File: config.mk
export PLATFORM = asap7
export DESIGN_NAME = busca_instrucao_flat
export DESIGN_NICKNAME = d
export VERILOG_FILES = /design/src/rtl/busca_instrucao_pkg.sv /design/src/rtl/busca_instrucao_if.sv /design/src/rtl/busca_instrucao_contador_timeout.sv /design/src/rtl/busca_instrucao.sv /design/src/flat_wrapper.sv
export SDC_FILE = /design/constraint.sdc
export NUM_CORES = 1
export LEC_CHECK = 0
export BUFFER_PORTS_ARGS = -buffer_cell BUFx2_ASAP7_75t_R
export CAP_MARGIN = 25
export CORE_MARGIN = 0.5
export CORE_UTILIZATION = 45
export CORNER = TC
export CTS_CLUSTER_SIZE = 28
export DETAILED_ROUTE_END_ITERATION = 10
export PLACE_DENSITY_LB_ADDON = 0.3
export REMOVE_ABC_BUFFERS = 1
export SLEW_MARGIN = 25
export SYNTH_ARGS = -nofsm -noshare
export SYNTH_HDL_FRONTEND = slang
export SYNTH_HIERARCHICAL = 1
export SYNTH_MINIMUM_KEEP_SIZE = 0
export SYNTH_SLANG_ARGS = --single-unit
File: constraint.sdc
# times in ps, capacitances in fF
create_clock -name Clock -period 465 [get_ports Clock]
set_input_delay 46.5 -clock Clock [delete_from_list [all_inputs] [get_ports Clock]]
set_output_delay 46.5 -clock Clock [all_outputs]
set_load 5 [all_outputs]
File: src/rtl/busca_instrucao_pkg.sv
// Shared definitions for the processor front end: sequencer states, opcodes, default widths.
package pkg_processador;

   localparam int unsigned ADDR_W_DEF  = 8;
   localparam int unsigned INSTR_W_DEF = 16;
   localparam int unsigned OPCODE_W    = 3;

   typedef enum logic [1:0] {
      IDLE  = 2'd0,
      FETCH = 2'd1,
      ISSUE = 2'd2,
      HALT  = 2'd3
   } estado_t;

   localparam logic [OPCODE_W-1:0] OP_SOMA = 3'b000;
   localparam logic [OPCODE_W-1:0] OP_SUB  = 3'b001;
   localparam logic [OPCODE_W-1:0] OP_DIV  = 3'b010;
   localparam logic [OPCODE_W-1:0] OP_MUL  = 3'b011;
   localparam logic [OPCODE_W-1:0] OP_CLR  = 3'b100;
   localparam logic [OPCODE_W-1:0] OP_STOP = 3'b101;
   localparam logic [OPCODE_W-1:0] OP_LER  = 3'b110;
   localparam logic [OPCODE_W-1:0] OP_ESC  = 3'b111;

endpackage

File: src/rtl/busca_instrucao_if.sv
// Instruction-memory bus and decoder issue bus seen by the fetch sequencer.
interface busca_instrucao_if
   import pkg_processador::*;
#(
   parameter int unsigned ADDR_W  = ADDR_W_DEF,
   parameter int unsigned INSTR_W = INSTR_W_DEF
) ();

   // Instruction memory read channel
   logic                ImemReq;
   logic [ADDR_W-1:0]   ImemAddr;
   logic                ImemAck;
   logic [INSTR_W-1:0]  ImemData;

   // Issue channel towards decoder/datapath
   logic [INSTR_W-1:0]  Instr;
   logic [OPCODE_W-1:0] OpCode;
   logic                InstrValid;
   logic                ExecReady;
   logic                Stop;

   // Sequencer side
   modport master (
      output ImemReq, ImemAddr, Instr, OpCode, InstrValid,
      input  ImemAck, ImemData, ExecReady, Stop
   );

   // Memory / decoder side
   modport slave (
      input  ImemReq, ImemAddr, Instr, OpCode, InstrValid,
      output ImemAck, ImemData, ExecReady, Stop
   );

endinterface

File: src/rtl/busca_instrucao_contador_timeout.sv
// Fetch timeout counter: counts enabled cycles, flags the TIMEOUT-th one.
module contador_timeout #(
   parameter int unsigned TIMEOUT = 15
) (
   input  logic Clock,
   input  logic Reset_n,
   input  logic i_clear,
   input  logic i_enable,
   output logic o_expired
);

   localparam int unsigned CNT_W = (TIMEOUT > 1) ? $clog2(TIMEOUT) : 1;
   // The register holds cycles already elapsed, so the current cycle is the
   // TIMEOUT-th one when it equals TIMEOUT-1.
   localparam logic [CNT_W-1:0] LIMITE = CNT_W'(TIMEOUT - 1);

   logic [CNT_W-1:0] r_count;

   assign o_expired = i_enable && (r_count == LIMITE);

   // Elapsed-cycle counter, saturating at the limit
   always_ff @(posedge Clock or negedge Reset_n) begin
      if (!Reset_n) begin
         r_count <= '0;
      end else if (i_clear) begin
         r_count <= '0;
      end else if (i_enable && (r_count != LIMITE)) begin
         r_count <= r_count + CNT_W'(1);
      end
   end

endmodule

File: src/rtl/busca_instrucao.sv
// Instruction-fetch sequencer: fetches words over req/ack, issues them under valid/ready.
module busca_instrucao
   import pkg_processador::*;
#(
   parameter int unsigned ADDR_W  = ADDR_W_DEF,
   parameter int unsigned INSTR_W = INSTR_W_DEF,
   parameter int unsigned TIMEOUT = 15
) (
   input  logic              Clock,
   input  logic              Reset_n,
   input  logic              Start,
   busca_instrucao_if.master bus,
   output logic [ADDR_W-1:0] PC,
   output logic [15:0]       InstrCount,
   output logic              Halted,
   output logic              Fault
);

   estado_t             r_estado, w_estado_prox;
   logic [ADDR_W-1:0]   r_pc, w_pc_prox;
   logic [INSTR_W-1:0]  r_instr, w_instr_prox;
   logic [15:0]         r_count, w_count_prox;
   logic                r_req, r_valid;
   logic                r_halted, w_halted_prox;
   logic                r_fault, w_fault_prox;
   logic                w_aceite;
   logic                w_expirou;
   logic                w_to_clear, w_to_enable;

   assign w_aceite    = r_valid && bus.ExecReady;
   // Counter sits at zero outside FETCH, so every fetch starts a fresh budget
   assign w_to_clear  = (r_estado != FETCH);
   assign w_to_enable = (r_estado == FETCH) && !bus.ImemAck;

   contador_timeout #(
      .TIMEOUT (TIMEOUT)
   ) u_timeout (
      .Clock     (Clock),
      .Reset_n   (Reset_n),
      .i_clear   (w_to_clear),
      .i_enable  (w_to_enable),
      .o_expired (w_expirou)
   );

   // Next-state and next-register values
   always_comb begin
      w_estado_prox = r_estado;
      w_pc_prox     = r_pc;
      w_instr_prox  = r_instr;
      w_count_prox  = r_count;
      w_halted_prox = r_halted;
      w_fault_prox  = r_fault;
      unique case (r_estado)
         IDLE: begin
            if (Start) begin
               w_pc_prox     = '0;
               w_estado_prox = FETCH;
            end
         end
         FETCH: begin
            // Ack takes priority over a simultaneous timeout
            if (bus.ImemAck) begin
               w_instr_prox  = bus.ImemData;
               w_estado_prox = ISSUE;
            end else if (w_expirou) begin
               w_fault_prox  = 1'b1;
               w_estado_prox = HALT;
            end
         end
         ISSUE: begin
            if (w_aceite) begin
               w_count_prox = (r_count == 16'hFFFF) ? r_count : r_count + 16'd1;
               if (bus.Stop) begin
                  w_halted_prox = 1'b1;
                  w_estado_prox = HALT;
               end else begin
                  w_pc_prox     = r_pc + ADDR_W'(1);
                  w_estado_prox = FETCH;
               end
            end
         end
         HALT: begin
            if (Start) begin
               w_halted_prox = 1'b0;
               w_fault_prox  = 1'b0;
               w_pc_prox     = '0;
               w_count_prox  = '0;
               w_estado_prox = FETCH;
            end
         end
      endcase
   end

   // State and output registers; handshake flags follow the next state
   always_ff @(posedge Clock or negedge Reset_n) begin
      if (!Reset_n) begin
         r_estado <= IDLE;
         r_pc     <= '0;
         r_instr  <= '0;
         r_count  <= '0;
         r_req    <= 1'b0;
         r_valid  <= 1'b0;
         r_halted <= 1'b0;
         r_fault  <= 1'b0;
      end else begin
         r_estado <= w_estado_prox;
         r_pc     <= w_pc_prox;
         r_instr  <= w_instr_prox;
         r_count  <= w_count_prox;
         r_req    <= (w_estado_prox == FETCH);
         r_valid  <= (w_estado_prox == ISSUE);
         r_halted <= w_halted_prox;
         r_fault  <= w_fault_prox;
      end
   end

   assign bus.ImemReq    = r_req;
   assign bus.ImemAddr   = r_pc;
   assign bus.Instr      = r_instr;
   assign bus.OpCode     = r_instr[INSTR_W-1 -: OPCODE_W];
   assign bus.InstrValid = r_valid;
   assign PC             = r_pc;
   assign InstrCount     = r_count;
   assign Halted         = r_halted;
   assign Fault          = r_fault;

endmodule

File: src/flat_wrapper.sv
// flat-port wrapper written by rule: the top's interface ports become plain ports
module busca_instrucao_flat import pkg_processador::*;
#(
   parameter int unsigned ADDR_W  = ADDR_W_DEF,
   parameter int unsigned INSTR_W = INSTR_W_DEF,
   parameter int unsigned TIMEOUT = 15
)
  (Clock, Reset_n, Start, PC, InstrCount, Halted, Fault, bus_ImemReq, bus_ImemAddr, bus_Instr, bus_OpCode, bus_InstrValid, bus_ImemAck, bus_ImemData, bus_ExecReady, bus_Stop);
  busca_instrucao_if #(.ADDR_W(ADDR_W), .INSTR_W(INSTR_W)) bus_i ();
  input  logic Clock;
  input  logic Reset_n;
  input  logic Start;
  output logic [ADDR_W-1:0] PC;
  output logic [15:0] InstrCount;
  output logic Halted;
  output logic Fault;
  output wire logic [$bits(bus_i.ImemReq)-1:0] bus_ImemReq;
  output wire logic [$bits(bus_i.ImemAddr)-1:0] bus_ImemAddr;
  output wire logic [$bits(bus_i.Instr)-1:0] bus_Instr;
  output wire logic [$bits(bus_i.OpCode)-1:0] bus_OpCode;
  output wire logic [$bits(bus_i.InstrValid)-1:0] bus_InstrValid;
  input wire logic [$bits(bus_i.ImemAck)-1:0] bus_ImemAck;
  input wire logic [$bits(bus_i.ImemData)-1:0] bus_ImemData;
  input wire logic [$bits(bus_i.ExecReady)-1:0] bus_ExecReady;
  input wire logic [$bits(bus_i.Stop)-1:0] bus_Stop;
  assign bus_ImemReq = bus_i.ImemReq;
  assign bus_ImemAddr = bus_i.ImemAddr;
  assign bus_Instr = bus_i.Instr;
  assign bus_OpCode = bus_i.OpCode;
  assign bus_InstrValid = bus_i.InstrValid;
  assign bus_i.ImemAck = bus_ImemAck;
  assign bus_i.ImemData = bus_ImemData;
  assign bus_i.ExecReady = bus_ExecReady;
  assign bus_i.Stop = bus_Stop;
  busca_instrucao #(.ADDR_W(ADDR_W), .INSTR_W(INSTR_W), .TIMEOUT(TIMEOUT)) u_core (.Clock(Clock), .Reset_n(Reset_n), .Start(Start), .bus(bus_i), .PC(PC), .InstrCount(InstrCount), .Halted(Halted), .Fault(Fault));
endmodule
==> impl_metrics.py, run 1 <==
metrics = {
    "global_routing": {
        "grt_pass1_vias": 3025,
        "use_m2_pct": 20.27,
        "use_m3_pct": 17.33,
        "grt.overflow.total": 0,
        "grt_pass1_wl_um": 1307,
        "top_usage_layer": "M2",
        "m4_usage_pct": 2.421,
        "grt_max_degree": 51,
        "grt_usage_pct": 8.711,
    },
    "layout": {
        "final_cells": 509,
        "multi_input_area_um2": 18.01,
        "drive_gt1_share_pct": 32.80,
        "antenna_cells": 0,
        "area_delta_synth_final_pct": 22.75,
        "seqCellArea_um2": 18.95,
        "fill_cells": 512,
        "finalNetCount": 460,
    },
    "clock_tree": {
        "clk_latency_ps": 60,
        "cts_tree": "built",
        "post-cts-setup-buffer-count": 0,
        "numClockSinks": 50,
        "cts.path.max_buffers": 2,
        "htree_num_levels": 2,
        "ctsRootBufferMaster": "BUFx2",
        "clkSlewWorstSetupHoldPaths_ps": 49,
        "cts_buffers": 5,
    },
    "pwr": {
        "seqPwrFrac_pct": 36.6,
        "power.density_nw_per_um2": 12620,
        "p_leak_nw": 35.46,
        "p_sw_w": 0.0003228,
        "clockPowerShare_pct": 10.2,
        "p_int_w": 0.0003302,
        "switching_share_pct": 49.43,
        "vdd_drop_max_mv": 3.788,
        "power_frac_comb_pct": 53.2,
    },
    "route": {
        "num_vias": 3198,
        "drt_iter0_markers": 95,
        "drt-total-wl_um": 784,
        "drt-wirelength-per-cell_um": 1.540,
        "drtPass1Iterations": 3,
        "via_per_inst": 6.283,
        "drc_errors": 0,
        "final_antenna_net_count": 0,
    },
    "sta": {
        "whs_ps": 3.055,
        "slew_violations": 0,
        "fmax_ghz": 2.349,
        "fin_crit_sh_pct": 91.55,
        "fin_skew_ps": 6.155,
        "rsz0062_at_grt": "false",
        "min_period_ps": 425.7,
        "hold_viol": 0,
        "tns_ps": 0,
        "maxSlewHeadroom_pct": 59.06,
        "setup_viol": 0,
        "worst_pin_slew_ps": 131.0,
    },
    "synthesis": {
        "synth-seq-cells": 50,
        "netlist_area_um2": 42.17,
        "yosysSeqAreaShare_pct": 44.95,
        "avgSynthCellArea_um2": 0.1330,
        "synth.distinct_cells": 31,
        "syn_inst": 317,
        "ys_warn_count": 34,
    },
    "floorplanning": {
        "fp.dieArea_um2": 114.0,
        "initial_utilization_pct": 46.42,
        "ios": 77,
        "coreArea_um2": 90.83,
        "row_count": 35,
        "die_x_um": 10.68,
        "die_y_um": 10.68,
    },
    "setup_path": {
        "r2r_start": "u_core/InstrCount[1]$_DFFE_PN0P_",
        "cp.arrival_ps": 480,
        "cp-start-kind": "flop",
        "path_class": "flop to flop",
        "critPathRequiredTime_ps": 519,
        "path_max_fanout": 18,
        "crit_start": "u_core/InstrCount[1]$_DFFE_PN0P_",
        "end_kind": "flop",
        "r2r_slack_ps": 39,
    },
    "place": {
        "post-dp-hpwl_um": 557.6,
        "dp.cells": 483,
        "gp_congestion": 0.4903,
        "port_buffers": 76,
    },
    "run": {
        "maxCapViolCount": 0,
    },
    "status": {
        "status": "finished, final reports clean",
    },
    "min_path": {
        "worstHoldPathType": "input pin to asynchronous set/reset pin",
    },
}
what timing repair did:
| action | CTS | global route |
|---|---|---|
| hold buffers | 15 | 1 |
| gates resized for setup | 0 | 0 |
| hold endpoints to repair | 15 | 18 |
path summary, 6_finish.rpt:
kind | end | cells past startpoint
max | u_core/InstrCount[15]$_DFFE_PN0P_ | 5
min | u_core/InstrCount[6]$_DFFE_PN0P_ | 2
max reg2reg | u_core/InstrCount[15]$_DFFE_PN0P_ | 5
min reg2reg | u_core/InstrCount[14]$_DFFE_PN0P_ | 1
max in group asynchronous | u_core/bus.Instr[15]$_DFFE_PN0P_ | 4
min in group Clock | u_core/bus.Instr[14]$_DFFE_PN0P_ | 4
power groups by stage:
stage | Combinational (W) | Clock (W) | Sequential [W]
floorplan | 0.000261 | 0 | 0.000235
global placement | 0.000341 | 0 | 0.000241
detailed placement | 0.000344 | 0 | 0.000243
CTS | 0.000347 | 0.0000677 | 0.000239
global route | 0.000363 | 0.0000702 | 0.000244
finish | 0.000348 | 0.0000666 | 0.000239
critical path, cell delays in order (launching register included):
cell and delay [ps]:
DFFASRHQNx1 91, OR4x2 66, OR5x1 54, OR5x1 95, NAND2x2 80, OAI22x1 26
cell usage after synthesis:
| cell type | n | area (um2) |
|---|---|---|
| INVx1 | 57 | 2.493 |
| DFFASRHQNx1 | 50 | 18.95 |
| NOR2x1 | 28 | 2.449 |
| AO21x1 | 26 | 2.274 |
| BUFx2 | 24 | 1.750 |
| OR3x1 | 18 | 1.575 |
| OAI22x1 | 13 | 1.895 |
| NAND2x1 | 12 | 1.050 |
| OA211x2 | 10 | 1.166 |
| OAI21x1 | 10 | 1.166 |
| AND3x1 | 9 | 0.7873 |
| OA21x2 | 9 | 0.9185 |
| OR2x2 | 8 | 0.6998 |
| AND2x2 | 6 | 0.5249 |
| AOI21x1 | 4 | 0.4666 |
| OR4x1 | 4 | 0.4082 |
| OR5x1 | 4 | 0.4666 |
| AND4x1 | 3 | 0.3062 |
| BUFx6f | 3 | 0.4374 |
| AND5x1 | 2 | 0.2333 |
| AO21x2 | 2 | 0.2041 |
| AO32x1 | 2 | 0.2333 |
| BUFx3 | 2 | 0.1750 |
| NOR3x1 | 2 | 0.3208 |
| OR4x2 | 2 | 0.2333 |
| TIEHIx1 | 2 | 0.08748 |
| AOI211x1 | 1 | 0.1750 |
| BUFx12f | 1 | 0.2624 |
| NAND2x2 | 1 | 0.1458 |
| OA22x2 | 1 | 0.1458 |
| XNOR2x2 | 1 | 0.1604 |
layer usage:
metal | vias to the layer above | routed length (um)
M1 | 1225 | -
M2 | 1714 | 293
M3 | 209 | 379
M4 | 50 | 73
M5 | 0 | 37
M6 | 0 | 0
M7 | - | 0
per-stage QoR:
| stage | power, W | setup WS [ps] | util (%) | instance area (um2) |
|---|---|---|---|---|
| floorplan | 0.0004962 | 55.28 | - | 41.64 |
| global placement | 0.0005829 | 56.60 | 54.38 | 49.40 |
| detailed placement | 0.0005875 | 53.72 | 54.38 | 49.40 |
| CTS | 0.0006537 | 47.80 | 56.42 | 51.25 |
| global route | 0.0006766 | 33.96 | 56.98 | 51.76 |
| finish | 0.0006531 | 39.31 | 56.98 | 51.76 |
flip-flops by register name, indices dropped and copies added (netlist names):
| register | cells |
|---|---|
| u_core/Fault | 1 |
| u_core/PC | 8 |
| u_core/Halted | 1 |
| u_core/bus.InstrValid | 1 |
| u_core/bus.Instr | 16 |
| u_core/r_estado | 2 |
| u_core/InstrCount | 16 |
| u_core/u_timeout/r_count | 4 |
| u_core/bus.ImemReq | 1 |
placed cells by master, fill, tap and decap left out, types with 2 or more instances in the layout:
cell type	count
OR2x2	8
AND2x2	6
OR5x1	4
BUFx10	2
BUFx2	97
OA21x2	9
NOR3x1	2
AO21x2	2
AND5x1	2
AO21x1	26
TIEHIx1	50
OR4x2	2
OA211x2	10
OR3x1	18
INVx1	57
OAI22x1	13
AOI21x1	4
AND3x1	9
OAI21x1	10
DFFASRHQNx1	50
BUFx3	2
AND4x1	3
NAND2x1	12
AO32x1	2
NOR2x1	28
OR4x1	4
logic make-up after synthesis:
kind of cell	Yosys count	share of synthesized area [%]
buf+inv	87	12.14
simple gates	99	21.82
compound gates	78	20.50
xor+xnor	1	0.3804
other cells	2	0.2075
flops	50	44.95
layout make-up:
| type | count | area share [%] |
|---|---|---|
| Clock buffer | 6 | 1.099 |
| Clock inverter | 2 | 0.3662 |
| Inverter | 57 | 4.817 |
| Multi-Input combinational cell | 178 | 34.79 |
| Sequential cell | 50 | 36.62 |
| Tap cell | 70 | 3.944 |
| Tie cell | 50 | 4.225 |
| Timing Repair Buffer | 96 | 14.14 |
(Power assumes the default switching activity.)
==> run 2: changes to the inputs <==
ABC_AREA = 1   (was default)
==> run 2 against run 1 <==
Effect of this change: synthesized area rose by 3.9%; maximum frequency up 18%; cell area is 6.3% higher; critical path type unchanged; routed wire length fell by 1.4%; global-route usage fell by 0.64 points; sequential share of layout area down 2.2 points; total power decreased by 22%; via count decreased by 1.9%.
==> impl_metrics.py, run 2 <==
metrics = {
    "setup_path": {
        "cp_slowest_stage_delay_ps": 87,
        "cp_common_cell": "OAI21x1",
        "critPathRequiredTime_ps": 506,
        "path_class": "flop to flop",
        "path_max_fanout": 19,
        "path_cells": "NOR2x1 -> NAND2x2 -> NOR2x2 -> NAND3x1 -> OAI21x1 -> BUFx6f -> NAND2x1 -> OAI21x1",
        "end_kind": "flop",
        "cp-start-kind": "flop",
        "cp.arrival_ps": 402,
        "cpMaxStageDelayCell": "DFFASRHQNx1",
    },
    "synthesis": {
        "synth_top_area_share_pct": 43.25,
        "yosysSeqAreaShare_pct": 43.25,
        "synth-simple-area-share_pct": 25.32,
        "synth_largest_area_cell": "DFFASRHQNx1",
        "synth_top_cells_by_count": "60 x INVx1, 50 x DFFASRHQNx1, 44 x NOR2x1, 37 x NAND2x1, 33 x AO21x1",
        "synth-seq-cells": 50,
        "synth.distinct_cells": 32,
        "syn_inst": 338,
        "ys_top_cells_by_area": "DFFASRHQNx1 43%, NOR2x1 8.8%, OAI21x1 7.5%, NAND2x1 7.4%, AO21x1 6.6%",
        "synth-compound-area-share_pct": 19.73,
        "synth-async-reset-ratio_pct": 100.0,
        "synth_fa_ha_area_share_pct": 0,
        "synthXorXnorAreaFrac_pct": 0.7319,
        "avgSynthCellArea_um2": 0.1297,
        "synth.most_common_cell": "INVx1",
        "netlist_area_um2": 43.83,
        "ys.flop_type": "DFFASRHQNx1",
        "synth_comb_area_leader": "simple AND/OR/NAND/NOR gates",
        "ys_warn_count": 34,
    },
    "clock_tree": {
        "cts_buffers": 5,
        "clkSlewWorstSetupHoldPaths_ps": 50,
        "post-cts-setup-buffer-count": 0,
        "clk_latency_ps": 61,
        "cts_tree": "built",
        "ctsRootBufferMaster": "BUFx2",
        "numClockSinks": 50,
        "cts.path.max_buffers": 2,
        "htree_num_levels": 2,
    },
    "route": {
        "drt-wirelength-per-cell_um": 1.424,
        "drtPass1Iterations": 4,
        "via_per_inst": 5.777,
        "drt_iter0_markers": 24,
        "drc_errors": 0,
        "final_antenna_net_count": 0,
        "drt-total-wl_um": 773,
        "num_vias": 3137,
    },
    "sta": {
        "worst_pin_slew_ps": 153.7,
        "fin_skew_ps": 7.601,
        "slew_violations": 0,
        "fmax_ghz": 2.766,
        "tns_ps": 0,
        "hold_viol": 0,
        "rsz0062_at_grt": "false",
        "fin_crit_sh_pct": 77.76,
        "maxSlewHeadroom_pct": 51.95,
        "min_period_ps": 361.6,
        "setup_viol": 0,
    },
    "status": {
        "status": "finished, final reports clean",
    },
    "floorplanning": {
        "coreArea_um2": 95.53,
        "fp.dieArea_um2": 118.1,
        "die_y_um": 10.87,
        "row_count": 36,
        "die_x_um": 10.87,
        "initial_utilization_pct": 45.88,
        "ios": 77,
    },
    "pwr": {
        "vdd_drop_max_mv": 3.089,
        "p_total_w": 0.0005114,
        "p_leak_nw": 39.34,
        "power.density_nw_per_um2": 9298,
    },
    "place": {
        "post-dp-hpwl_um": 584.9,
        "port_buffers": 76,
        "dp.cells": 515,
        "gp_congestion": 0.5355,
    },
    "global_routing": {
        "grt_pass1_vias": 3144,
        "grt_max_degree": 51,
        "grt_usage_pct": 8.073,
        "grt_pass1_wl_um": 1293,
        "grt.overflow.total": 0,
    },
    "min_path": {
        "worstHoldPathType": "input pin to asynchronous set/reset pin",
    },
    "layout": {
        "final_cells": 543,
        "seqCellArea_um2": 18.95,
        "area_delta_synth_final_pct": 25.48,
        "finalNetCount": 492,
        "drive_gt1_share_pct": 28.45,
        "antenna_cells": 0,
        "fill_cells": 535,
        "final_common_cell": "BUFx2",
        "multi_input_area_um2": 20.06,
        "mostFrequentLayoutCells": "99 x BUFx2, 60 x INVx1, 50 x DFFASRHQNx1, 50 x TIEHIx1, 44 x NOR2x1",
    },
    "run": {
        "maxCapViolCount": 0,
    },
}
run 2: changes by cell type after synthesis, sizes merged, moves of 5 or more:
| cell | previous run | this run |
|---|---|---|
| OAI21 | 10 | 28 |
| NAND2 | 13 | 38 |
| OA211 | 10 | 0 |
| OAI22 | 13 | 1 |
| AO21 | 28 | 33 |
| BUF | 30 | 22 |
| NOR2 | 28 | 48 |
| OR3 | 18 | 6 |
| INV | 57 | 64 |
| OR2 | 8 | 0 |
run 2: layout make-up:
class                   instances  share of cell area, %
multi-input cells             200                  36.48
flip-flops and latches         50                  34.46
well taps                      72                  3.818
repair buffers                 99                  14.00
clock inverters                 3                  1.352
clock buffers                   5                 0.6628
tie cells                      50                  3.977
inverters                      64                  5.249
run 2: repair_timing:
item / CTS / global route
hold buffers: 16 / 2
gates resized for setup: 0 / 0
hold endpoints to repair: 16 / 12
run 2: path summary, 6_finish.rpt:
path,startpoint,cells past startpoint,endpoint,slack [ps]
setup / recovery,u_core/InstrCount[2]$_DFFE_PN0P_,8,u_core/InstrCount[14]$_DFFE_PN0P_,103
hold / removal,Reset_n,3,u_core/InstrCount[2]$_DFFE_PN0P_,5
setup reg to reg,u_core/InstrCount[2]$_DFFE_PN0P_,8,u_core/InstrCount[14]$_DFFE_PN0P_,103
hold reg to reg,u_core/PC[5]$_DFFE_PN0P_,1,u_core/PC[5]$_DFFE_PN0P_,54
max in group asynchronous,Reset_n,4,u_core/InstrCount[12]$_DFFE_PN0P_,411
min in group Clock,Start,3,u_core/Halted$_DFFE_PN0P_,8
run 2: kinds of logic (layout without fill, tap and decap cells):
logic type / after synthesis / in the layout
buffers and inverters: 86 / 171
xor gates and xnor gates: 2 / 2
other: 2 / 50
AOI/OAI and AO/OA: 81 / 81
DFF: 50 / 50
and+or+nand+nor: 117 / 117
run 2: metal layers:
layer	up-vias	wire (um)	part of all wire, %	global-route usage [%]
M7	-	0	0	0
M6	0	0	0	0
M5	0	35	4.5	3.018
M4	54	51	6.6	2.279
M3	159	401	52	16.78
M2	1663	284	37	17.38
M1	1261	-	-	-
run 2: power breakdown:
part,switching (W),internal [W]
registers,0.0000320,0.000143
logic,0.000176,0.0000961
clock network,0.0000477,0.0000161
run 2: through the flow:
stage / cell area [um2] / util [%] / setup WS, ps / hold slack [ps]
6_report: 55.00 / 57.57 / 103.4 / 4.638
5_1_grt: 55.00 / 57.57 / 90.95 / 1.424
4_1_cts: 54.33 / 56.87 / 105.9 / 7.990
3_5_place_dp: 52.05 / 54.49 / 111.3 / 57.08
3_3_place_gp: 52.05 / 54.49 / 115.6 / 56.69
2_1_floorplan: 44.09 / - / 99.56 / 25.34
run 2: worst max-delay path: cells and delay by family, from the launching register on:
kind            cells  cell delay [ps]
buf+inv             1               51
compound gates      2               84
flops               1               87
simple gates        5              111
==> run 3: changes to the inputs <==
clock period = 345 ps   (was 465 ps; I/O delays follow)
==> run 3 against run 2 <==
Effect of this change: clock skew barely moved; cell area rose by 2.4%; maximum frequency rose by 14%; die area did not move; first-iteration DRC count rose to 3.1 times the previous value; sequential share of layout area fell by 0.79 points; hold slack improved by 3.2 ps; final cell count rose by 3.7%; highest routed layer unchanged; flip-flop and latch count did not move.
==> impl_metrics.py, run 3 (same netlist as run 2, synthesis figures left out) <==
metrics = {
    "route": {
        "drt_iter0_markers": 75,
        "num_vias": 3290,
        "drc_errors": 0,
        "drtPass1Iterations": 2,
        "drt-total-wl_um": 802,
        "via_per_inst": 5.844,
        "final_antenna_net_count": 0,
        "drt-wirelength-per-cell_um": 1.425,
    },
    "pwr": {
        "vdd_drop_max_mv": 3.887,
        "p_leak_nw": 40.78,
        "power.density_nw_per_um2": 12370,
        "p_total_w": 0.0006965,
    },
    "layout": {
        "antenna_cells": 0,
        "final_common_cell": "BUFx2",
        "finalNetCount": 512,
        "mostFrequentLayoutCells": "118 x BUFx2, 60 x INVx1, 50 x DFFASRHQNx1, 50 x TIEHIx1, 44 x NOR2x1",
        "drive_gt1_share_pct": 31.36,
        "area_delta_synth_final_pct": 28.44,
    },
    "clock_tree": {
        "clkSlewWorstSetupHoldPaths_ps": 56,
        "cts_buffers": 5,
        "htree_num_levels": 2,
        "cts_hold_buf": 31,
        "post-cts-setup-buffer-count": 0,
        "numClockSinks": 50,
        "clk_latency_ps": 62,
        "cts_resized": 0,
        "cts.path.max_buffers": 2,
        "ctsRootBufferMaster": "BUFx2",
        "cts_tree": "built",
    },
    "floorplanning": {
        "die_y_um": 10.87,
        "die_x_um": 10.87,
        "coreArea_um2": 95.53,
        "ios": 77,
        "row_count": 36,
        "fp.dieArea_um2": 118.1,
        "initial_utilization_pct": 45.88,
    },
    "setup_path": {
        "path_cells": "INVx1 -> NOR2x1 -> AND2x2 -> INVx1 -> NAND2x1 -> OAI21x1 -> BUFx3 -> NAND2x1 -> OAI21x1",
        "path_class": "flop to flop",
        "cp.arrival_ps": 360,
        "cp_slowest_stage_delay_ps": 80,
        "critPathRequiredTime_ps": 387,
        "path_max_fanout": 18,
        "cp-start-kind": "flop",
        "end_kind": "flop",
        "cpMaxStageDelayCell": "DFFASRHQNx1",
    },
    "sta": {
        "worst_pin_slew_ps": 105.4,
        "rsz0062_at_grt": "false",
        "tns_ps": 0,
        "setup_viol": 0,
        "hold_viol": 0,
        "fmax_ghz": 3.147,
        "min_period_ps": 317.8,
        "fin_crit_sh_pct": 92.11,
        "slew_violations": 0,
        "whs_ps": 7.795,
        "fin_skew_ps": 7.573,
        "maxSlewHeadroom_pct": 67.07,
    },
    "global_routing": {
        "grt.overflow.total": 0,
        "grt_usage_pct": 8.450,
        "grt_pass1_wl_um": 1360,
        "grt_max_degree": 51,
        "grt_pass1_vias": 3243,
    },
    "place": {
        "gp_congestion": 0.5459,
        "post-dp-hpwl_um": 567.5,
        "port_buffers": 76,
    },
    "run": {
        "maxCapViolCount": 0,
    },
    "min_path": {
        "worstHoldPathType": "input pin to flop",
    },
    "status": {
        "status": "finished, final reports clean",
    },
}
[run 3: cell count changes in the layout (fill, tap and decap cells not counted)]
cell / delta
BUFx12f: -1
BUFx16f: +1
BUFx2: +19
BUFx3: +2
BUFx6f: -1
CKINVDCx5p33: -2
CKINVDCx6p67: +1
INVx6: +1
[run 3: critical path: cells and delay by family, from the launching register on]
family / cells / cell delay, ps
buf+inv: 3 / 100
simple gates: 4 / 93
flops: 1 / 80
compound gates: 2 / 21
[run 3: path summary, 6_finish.rpt]
kind                                              start                           endpoint  slack [ps]  cells past startpoint
max in group asynchronous                       Reset_n           u_core/Fault$_DFFE_PN0P_         299                      4
hold / removal                                 bus_Stop          u_core/Halted$_DFFE_PN0P_           8                      3
min in group asynchronous                       Reset_n   u_core/InstrCount[4]$_DFFE_PN0P_          15                      4
setup reg to reg           u_core/r_estado[0]$_DFF_PN0_  u_core/InstrCount[10]$_DFFE_PN0P_          27                      9
hold reg to reg                u_core/PC[5]$_DFFE_PN0P_           u_core/PC[5]$_DFFE_PN0P_          54                      1
setup / recovery           u_core/r_estado[0]$_DFF_PN0_  u_core/InstrCount[10]$_DFFE_PN0P_          27                      9
[run 3: final cells by class]
| type | count | area, um2 |
|---|---|---|
| clock buffers | 5 | 0.3645 |
| clock inverters | 3 | 0.5686 |
| multi-input cells | 200 | 20.06 |
| tie cells | 50 | 2.187 |
| fillers | 532 | 39.23 |
| repair buffers | 119 | 9.171 |
| well taps | 72 | 2.100 |
| flip-flops and latches | 50 | 18.95 |
| inverters | 64 | 2.887 |
[run 3: through the flow]
stage | instance area [um2] | setup WS [ps] | utilization [%] | instances
after global routing | 56.29 | 13.34 | 58.93 | 563
after floorplan | 44.09 | -20.44 | - | 364
final | 56.29 | 27.23 | 58.93 | 563
after CTS | 55.27 | 27.86 | 57.86 | 555
after global placement | 52.08 | 42.46 | 54.52 | 516
after detailed placement | 52.08 | 35.63 | 54.52 | 516
[run 3: power by group]
part	switching (W)	internal, W	leakage, nW	total, W
Sequential	0.0000433	0.000193	7.71	0.000236
Combinational	0.000239	0.000133	32.3	0.000371
Clock	0.0000668	0.0000222	0.799	0.0000890
Total	0.000349	0.000348	40.8	0.000697
[run 3: per-layer routing]
metal	global-route usage, %	vias to the layer above	wire [um]
M1	-	1301	-
M2	18.47	1764	301
M3	17.66	170	410
M4	2.346	55	51
M5	2.740	0	38
M6	0	0	0
M7	0	-	0
